### src/rtl/table_sequencer.sv
// Remote-mode table playback: on each trigger pops one line from the DDS table FIFOs,
// hands it to the DDS writer over req/ack, then dwells for that line's TIME entry.
module table_sequencer #(
    parameter int SYNC_STAGES = 2,
    parameter int NFIFO       = 7
) (
    input  logic             clk,
    input  logic             rst,
    input  logic             trigIn,
    input  logic             softTrig,
    input  logic [1:0]       rcontrol,
    input  logic [9:0]       rlines,
    input  logic [NFIFO-1:0] fifoEmpty,
    input  logic [31:0]      timeQ,
    input  logic             ddsAck,
    output logic [NFIFO-1:0] rdReq,
    output logic             ddsReq,
    output logic [9:0]       lineIdx,
    output logic             busy,
    output logic             tableDone,
    output logic             trigOverrun
);

    localparam int SYNC_N = (SYNC_STAGES < 2) ? 2 : SYNC_STAGES;

    typedef enum logic [2:0] {
        IDLE  = 3'd0,
        ARM   = 3'd1,
        POP   = 3'd2,
        LATCH = 3'd3,
        WRITE = 3'd4,
        DWELL = 3'd5,
        DONE  = 3'd6
    } state_t;

    state_t           state_r;
    logic [SYNC_N:0]  sync_r;
    logic             ext_trig_r;
    logic             table_mode_r;
    logic [31:0]      dwell_r;

    logic             trig_s;
    logic             table_end_s;
    logic [9:0]       line_next_s;
    logic [31:0]      dwell_load_s;
    logic [NFIFO-1:0] pop_mask_s;

    // trigIn synchronizer; the top bit is a delayed copy used for rising-edge detection
    always_ff @(posedge clk or posedge rst) begin
        if (rst) begin
            sync_r     <= '0;
            ext_trig_r <= 1'b0;
        end else begin
            sync_r     <= {sync_r[SYNC_N-1:0], trigIn};
            ext_trig_r <= sync_r[SYNC_N-1] & ~sync_r[SYNC_N];
        end
    end

    // combined trigger and next-line helpers
    always_comb begin
        trig_s       = softTrig | ext_trig_r;
        pop_mask_s   = ~fifoEmpty;
        table_end_s  = (lineIdx >= rlines) | fifoEmpty[NFIFO-1];
        line_next_s  = lineIdx;
        dwell_load_s = timeQ;
        if (lineIdx != 10'd1023) begin
            line_next_s = lineIdx + 10'd1;
        end else begin
            line_next_s = lineIdx;
        end
        if (timeQ == 32'd0) begin
            dwell_load_s = 32'd1;
        end else begin
            dwell_load_s = timeQ;
        end
    end

    // sequencer FSM with registered outputs
    always_ff @(posedge clk or posedge rst) begin
        if (rst) begin
            state_r      <= IDLE;
            table_mode_r <= 1'b0;
            dwell_r      <= 32'd0;
            rdReq        <= '0;
            ddsReq       <= 1'b0;
            lineIdx      <= 10'd0;
            busy         <= 1'b0;
            tableDone    <= 1'b0;
            trigOverrun  <= 1'b0;
        end else begin
            rdReq       <= '0;
            tableDone   <= 1'b0;
            trigOverrun <= trig_s & (state_r != ARM);
            case (state_r)
                IDLE: begin
                    busy <= 1'b0;
                    if (rcontrol != 2'b00) begin
                        state_r <= ARM;
                    end else begin
                        state_r <= IDLE;
                    end
                end
                ARM: begin
                    if (trig_s) begin
                        // reserved mode 11 behaves as whole-table mode
                        table_mode_r <= rcontrol[1];
                        busy         <= 1'b1;
                        if (table_end_s) begin
                            state_r   <= DONE;
                            tableDone <= 1'b1;
                        end else begin
                            state_r <= POP;
                            rdReq   <= pop_mask_s;
                        end
                    end else if (rcontrol == 2'b00) begin
                        state_r <= IDLE;
                    end else begin
                        state_r <= ARM;
                    end
                end
                POP: begin
                    state_r <= LATCH;
                end
                LATCH: begin
                    dwell_r <= dwell_load_s;
                    ddsReq  <= 1'b1;
                    state_r <= WRITE;
                end
                WRITE: begin
                    if (ddsAck) begin
                        ddsReq  <= 1'b0;
                        lineIdx <= line_next_s;
                        if (rcontrol == 2'b00) begin
                            state_r <= IDLE;
                            busy    <= 1'b0;
                            dwell_r <= 32'd0;
                        end else begin
                            state_r <= DWELL;
                        end
                    end else begin
                        state_r <= WRITE;
                    end
                end
                DWELL: begin
                    if (rcontrol == 2'b00) begin
                        state_r <= IDLE;
                        busy    <= 1'b0;
                        dwell_r <= 32'd0;
                    end else if (dwell_r <= 32'd1) begin
                        dwell_r <= 32'd0;
                        if (!table_mode_r) begin
                            state_r <= ARM;
                            busy    <= 1'b0;
                        end else if (table_end_s) begin
                            state_r   <= DONE;
                            tableDone <= 1'b1;
                        end else begin
                            state_r <= POP;
                            rdReq   <= pop_mask_s;
                        end
                    end else begin
                        dwell_r <= dwell_r - 32'd1;
                    end
                end
                DONE: begin
                    lineIdx <= 10'd0;
                    busy    <= 1'b0;
                    state_r <= IDLE;
                end
                default: begin
                    state_r <= IDLE;
                    busy    <= 1'b0;
                    ddsReq  <= 1'b0;
                end
            endcase
        end
    end

endmodule

### config.mk
export PLATFORM = ihp-sg13g2
export DESIGN_NAME = table_sequencer
export DESIGN_NICKNAME = d
export VERILOG_FILES = /design/src/rtl/table_sequencer.sv
export SDC_FILE = /design/constraint.sdc
export NUM_CORES = 1
export LEC_CHECK = 0
export BUFFER_PORTS_ARGS = -buffer_cell sg13g2_buf_2
export CORE_MARGIN = 20
export CORE_UTILIZATION = 50
export DETAILED_ROUTE_END_ITERATION = 7
export MAX_ROUTING_LAYER = Metal4
export PLACE_DENSITY = 0.71
export SYNTH_ARGS = -nofsm -noshare
export SYNTH_HDL_FRONTEND = slang
export SYNTH_SLANG_ARGS = --single-unit
### constraint.sdc
create_clock -name clk -period 2 [get_ports clk]
set_clock_uncertainty 0.05 [all_clocks]
set_input_delay 0.2 -clock clk [delete_from_list [all_inputs] [get_ports clk]]
set_output_delay 0.2 -clock clk [all_outputs]
set_load 0.03 [all_outputs]
Word-level counts from Yosys, hierarchy flattened

Index checks and enable logic that the tools add are counted.

Register bits: 61
Bits of input ports: 56
Logic and storage cells: 90

Add/sub/neg operators: 2
Magnitude comparators: 2
Equal/unequal tests: 14
Muxes and demuxes: 40
Bitwise logic cells: 8
Reduce and logical (&&, ||, !) cells: 13

Operators by type and width:

| cell                                                                              | count |
|---|---|
| 32-bit 2-to-1 mux                                                                 | 5 |
| 32-bit case mux with 3 select lines                                               | 1 |
| 7-bit 2-to-1 mux                                                                  | 5 |
| 32-bit by 1-bit less-or-equal comparator with 1-bit output, second input constant | 1 |
| 32-bit logical NOT                                                                | 1 |
| 32-bit by 1-bit subtractor with 32-bit output, second input constant              | 1 |
| 3-bit 2-to-1 mux                                                                  | 7 |
| 10-bit 2-to-1 mux                                                                 | 2 |
| 10-bit case mux with 2 select lines                                               | 1 |
| 3-bit case mux with 6 select lines                                                | 1 |
| 1-bit 2-to-1 mux                                                                  | 14 |
| 7-bit case mux with 2 select lines                                                | 1 |
| 10-bit by 1-bit adder with 10-bit output, second input constant                   | 1 |
| 10-bit >= comparator                                                              | 1 |
| 10-bit inequality test, second input constant                                     | 1 |
| 3-bit == test, second input constant                                              | 3 |
| 2-bit inequality test, second input constant                                      | 4 |
| 7-bit inverter                                                                    | 1 |
| 3-bit by 2-bit == test with 1-bit output, second input constant                   | 2 |
| 3-bit inequality test, second input constant                                      | 2 |
| 3-bit AND reduction                                                               | 2 |
| 6-bit AND reduction                                                               | 1 |
| 5-bit OR reduction                                                                | 1 |
| 1-bit case mux with 4 select lines                                                | 1 |
| other kinds (13)                                                                  | 19 |

Logic depth before layout (Yosys ltp)

Word-level depth: 7
Depth in mapped cells: 10

Worst setup path after synthesis

No wires, ideal clock.

Path type: register to register
From: reg dwell_r[14]
To: reg rdReq[5]
Data arrival time: 1.200 ns
Data required time: 1.817 ns
Setup slack: 0.617 ns
Stages on the path, launching flop included: 8
Path buffers: 2
Cells stage by stage: dfrbpq_1 > buf_1 > nor4_1 > nand4_1 > nor3_2 > buf_4 > a21oi_2 > nor3_1

Longest elaborated chain between the ends: 4

RTL lines:

| item                                                       | RTL line | source |
|---|---|---|
| start, declared                                            | 40       | `logic [31:0] dwell_r;` |
| start signal, assigned                                     | 125      | `dwell_r <= dwell_load_s;` |
| start signal, assigned                                     | 162      | `dwell_r <= dwell_r - 32'd1;` |
| 32-bit by 1-bit less-or-equal comparator with 1-bit output | 149      | `end else if (dwell_r <= 32'd1) begin` |
| 7-bit 2-to-1 mux                                           | 149      |  |
| 7-bit 2-to-1 mux                                           | 145      | `if (rcontrol == 2'b00) begin` |
| 7-bit case mux with 2 select lines                         | 94       | `case (state_r)` |
| end signal, assigned                                       | 113      | `rdReq <= pop_mask_s;` |
| end signal, assigned                                       | 159      | `rdReq <= pop_mask_s;` |
| end, declared                                              | 16       | `output logic [NFIFO-1:0] rdReq,` |

No other way between the ends.
A chain may end at the register's enable or synchronous reset.

Worst setup path in the final report

From: reg dwell_r[18]
To: reg dwell_r[18]

Longest elaborated chain between the ends: 4
Elaborated cells between the ends (all ways): 5
Those cells by class: add/sub (1); order compare (1); mux (3)

RTL lines:

| item                                                                                                                        | RTL line |
|---|---|
| 32-bit by 1-bit subtractor with 32-bit output or 32-bit by 1-bit less-or-equal comparator with 1-bit output (tied branches) | 162, 149 |
| 32-bit 2-to-1 mux *                                                                                                         | 149 |
| 32-bit 2-to-1 mux *                                                                                                         | 145 |
| 32-bit case mux with 3 select lines *                                                                                       | 94 |

Mark *: on every way between the ends. The rest lies on a longest branch, timed or not.

==> impl_metrics.ini <==
[timing]
fmax_mhz = 593
hold_violations = 0
setup_tns_ns = 0
slew-limit-headroom = 0.802
setup_viol = 0
report.final.slew_viol_count = 0
rsz0062_at_grt = false
drv_fanout = 1
worst_hold_slack_ns = 0.0345
worst_pin_slew_ns = 0.496
fin_crit_ns = 1.69
period_share = 0.843

[power_and_ir_drop]
p_int_mw = 3.54
swShare = 0.335
pwr-share-comb = 0.355
seq_power_share = 0.466
total_leakage_power_nw = 325
p_sw_mw = 1.79
power.clock.fraction = 0.179
peakVddDrop_v = 0.0126
power.density_mw_per_mm2 = 680

[routing]
routedLengthmetal2_microns = 7790
drtAntennaViolNets = 0
vias = 3598
wl_per_cell_microns = 27.3
avgViaCountPerCell = 6.54
wl_metal3_microns = 6650
drtIter0Drc = 243
wl_metal4_microns = 561
drc = 0
wl_microns = 15000
firstDrtPassIters = 5

[clock_tree]
clkSlewWorstSetupHoldPaths_ns = 0.03
cts_tree = done
cts.sinks = 61
cts_max_level = 4
root_buffer = buf_4
cts_resized = 0
insertion_delay_ns = 0.34
numCtsBuffers = 17
clk_path_buf_depth = 2

[floorplan]
core_sq_mm = 0.0124
io_pins = 77
fp.dieH_microns = 154
tap_cells = 0
rows = 29
die-width_microns = 154
dieArea_sq_mm = 0.0237
start_util = 0.522

[final_layout]
layout_common_cells = buf_2 (83), o21ai_1 (61), dfrbpq_1 (61), nor2_1 (47), nor3_1 (36)
nNetsFinal = 605
stdcell_count = 550
layout-drive-gt1-share = 0.205
antennaDiodeCount = 0
final_common_cell = buf_2
syn_to_final_growth_pct = 20.7

[synth]
synth.distinct_cells = 30
synth-seq-cells = 61
synth_warnings = 1
synthCells = 431
ys_seq_area_frac = 0.461
netlist_area_sq_mm = 0.00648
syn-num-nets = 487
synth.avg_cell_area_sq_um = 15.0

[setup_path]
end_kind = register
worstPathRequired_ns = 2.15
critPathMaxFanout = 6
cp.arrival_ns = 1.84
path_class = register to register
critical_path.max_stage_delay_ns = 0.24
critPathLaunchType = register
slowest_stage = nor3_2
crit_chain = nor3_1, nand4_1, nor3_2, buf_1, buf_1, nor3_1, o21ai_1, nand3_1

[global_routing]
antenna_found_initial = 0
grt_max_degree = 17
grt.overflow.total = 0
grt_pass1_wl_microns = 23200
metal4_usage = 0.00155
grt_pass1_vias = 3563
grt_util_metal2 = 0.220
top_usage_layer = Metal2
metal3_usage = 0.136
grtUsageTotal = 0.121

[flow_run]
drv_cap = 0

[placement]
place_congestion = 0.655
dp.cells = 522
dp_hpwl_microns = 11800
io_buffer_count = 76

[run_status]
outcome = finished with violations
violations = max-fanout violations

[worst_hold_path]
hold_class = primary input to register
routing by layer:
metal	vias to the layer above	part of all wire
Metal1	1845	-
Metal2	1651	0.52
Metal3	102	0.44
Metal4	0	0.037
Metal5	-	0
final cells by class:
class                           instances  area, sq um
Sequential cell                        61         2990
Clock buffer                           17          392
Clock inverter                          3         16.3
Inverter                               18         98.0
Timing Repair Buffer                  127         1150
Multi-Input combinational cell        324         3180
Fill cell                             684         4590
state kept, by name (all words and copies together) (netlist names):
register,flops
busy,1
ddsReq,1
dwell_r,32
ext_trig_r,1
lineIdx,10
rdReq,7
state_r,3
sync_r,3
tableDone,1
table_mode_r,1
trigOverrun,1
synth_stat cells:
cell | number | share of area
dfrbpq_1 | 61 | 0.46
o21ai_1 | 61 | 0.085
nor2_1 | 47 | 0.053
nor3_1 | 36 | 0.050
buf_1 | 24 | 0.027
a22oi_1 | 21 | 0.035
inv_1 | 18 | 0.015
nor4_1 | 18 | 0.030
nand2_1 | 17 | 0.019
nand3_1 | 16 | 0.022
a21oi_1 | 15 | 0.021
nand2b_1 | 15 | 0.021
nor2b_1 | 14 | 0.020
nand4_1 | 10 | 0.017
nand3b_1 | 8 | 0.016
nor3_2 | 8 | 0.020
xnor2_1 | 8 | 0.018
a221oi_1 | 6 | 0.013
or4_1 | 5 | 0.011
a21o_1 | 4 | 0.0078
and2_1 | 4 | 0.0056
or3_1 | 4 | 0.0078
buf_2 | 3 | 0.0042
nor4_2 | 2 | 0.0067
a21oi_2 | 1 | 0.0022
and3_1 | 1 | 0.0020
and4_1 | 1 | 0.0022
buf_4 | 1 | 0.0022
mux2_1 | 1 | 0.0028
nor2_2 | 1 | 0.0017
critical path: cells and delay by family (launching register included):
| family | cells | cell delay (ns) |
|---|---|---|
| and+or+nand+nor | 5 | 0.87 |
| buffers and inverters | 2 | 0.31 |
| DFF | 1 | 0.22 |
| AOI/OAI and AO/OA | 1 | 0.09 |
power groups by stage:
| stage | clock, mW | sequential, mW | combinational [mW] |
|---|---|---|---|
| after global placement | 0 | 2.49 | 1.82 |
| final | 0.952 | 2.48 | 1.89 |
| after floorplan | 0 | 2.50 | 1.26 |
| after detailed placement | 0 | 2.49 | 1.85 |
| after global routing | 1.01 | 2.52 | 2.08 |
| after CTS | 0.967 | 2.48 | 1.87 |
timing repair:
action	CTS	global route
hold endpoints to repair	7	1
setup buffers	0	0
hold buffers	7	1
logic make-up (layout without fill, tap and decap cells):
| family | after synthesis | in the layout | synth area share |
|---|---|---|---|
| and+or+nand+nor | 207 | 207 | 0.305 |
| AOI/OAI and AO/OA | 108 | 108 | 0.165 |
| DFF | 61 | 61 | 0.461 |
| buffers and inverters | 46 | 165 | 0.0484 |
| xor gates and xnor gates | 8 | 8 | 0.0179 |
| muxes | 1 | 1 | 0.00280 |
path summary, 6_finish.rpt:
kind                                         startpoint                       to  slack (ns)  depth (start not counted)
worst max-delay path            dwell_r[18]$_DFFE_PP0P_  dwell_r[18]$_DFFE_PP0P_        0.31                          8
worst min-delay path                           timeQ[7]   dwell_r[7]$_DFFE_PP0P_        0.03                          3
worst max register to register  dwell_r[18]$_DFFE_PP0P_  dwell_r[18]$_DFFE_PP0P_        0.31                          8
worst min register to register      sync_r[0]$_DFF_PP0_      sync_r[1]$_DFF_PP0_        0.15                          0
max in group asynchronous                           rst   lineIdx[5]$_DFFE_PP0P_        1.26                          5
min in group asynchronous                           rst   dwell_r[0]$_DFFE_PP0P_        0.08                          2
per-stage QoR:
stage	util	cell area [sq um]	total power, mW	setup slack [ns]
2_1_floorplan	-	6480	3.76	0.472
3_3_place_gp	0.587	7290	4.31	0.399
3_5_place_dp	0.587	7290	4.35	0.361
4_1_cts	0.629	7810	5.31	0.328
5_1_grt	0.630	7830	5.62	0.148
6_report	0.630	7830	5.33	0.315
Note: power is estimated with default switching activity, not from simulation.
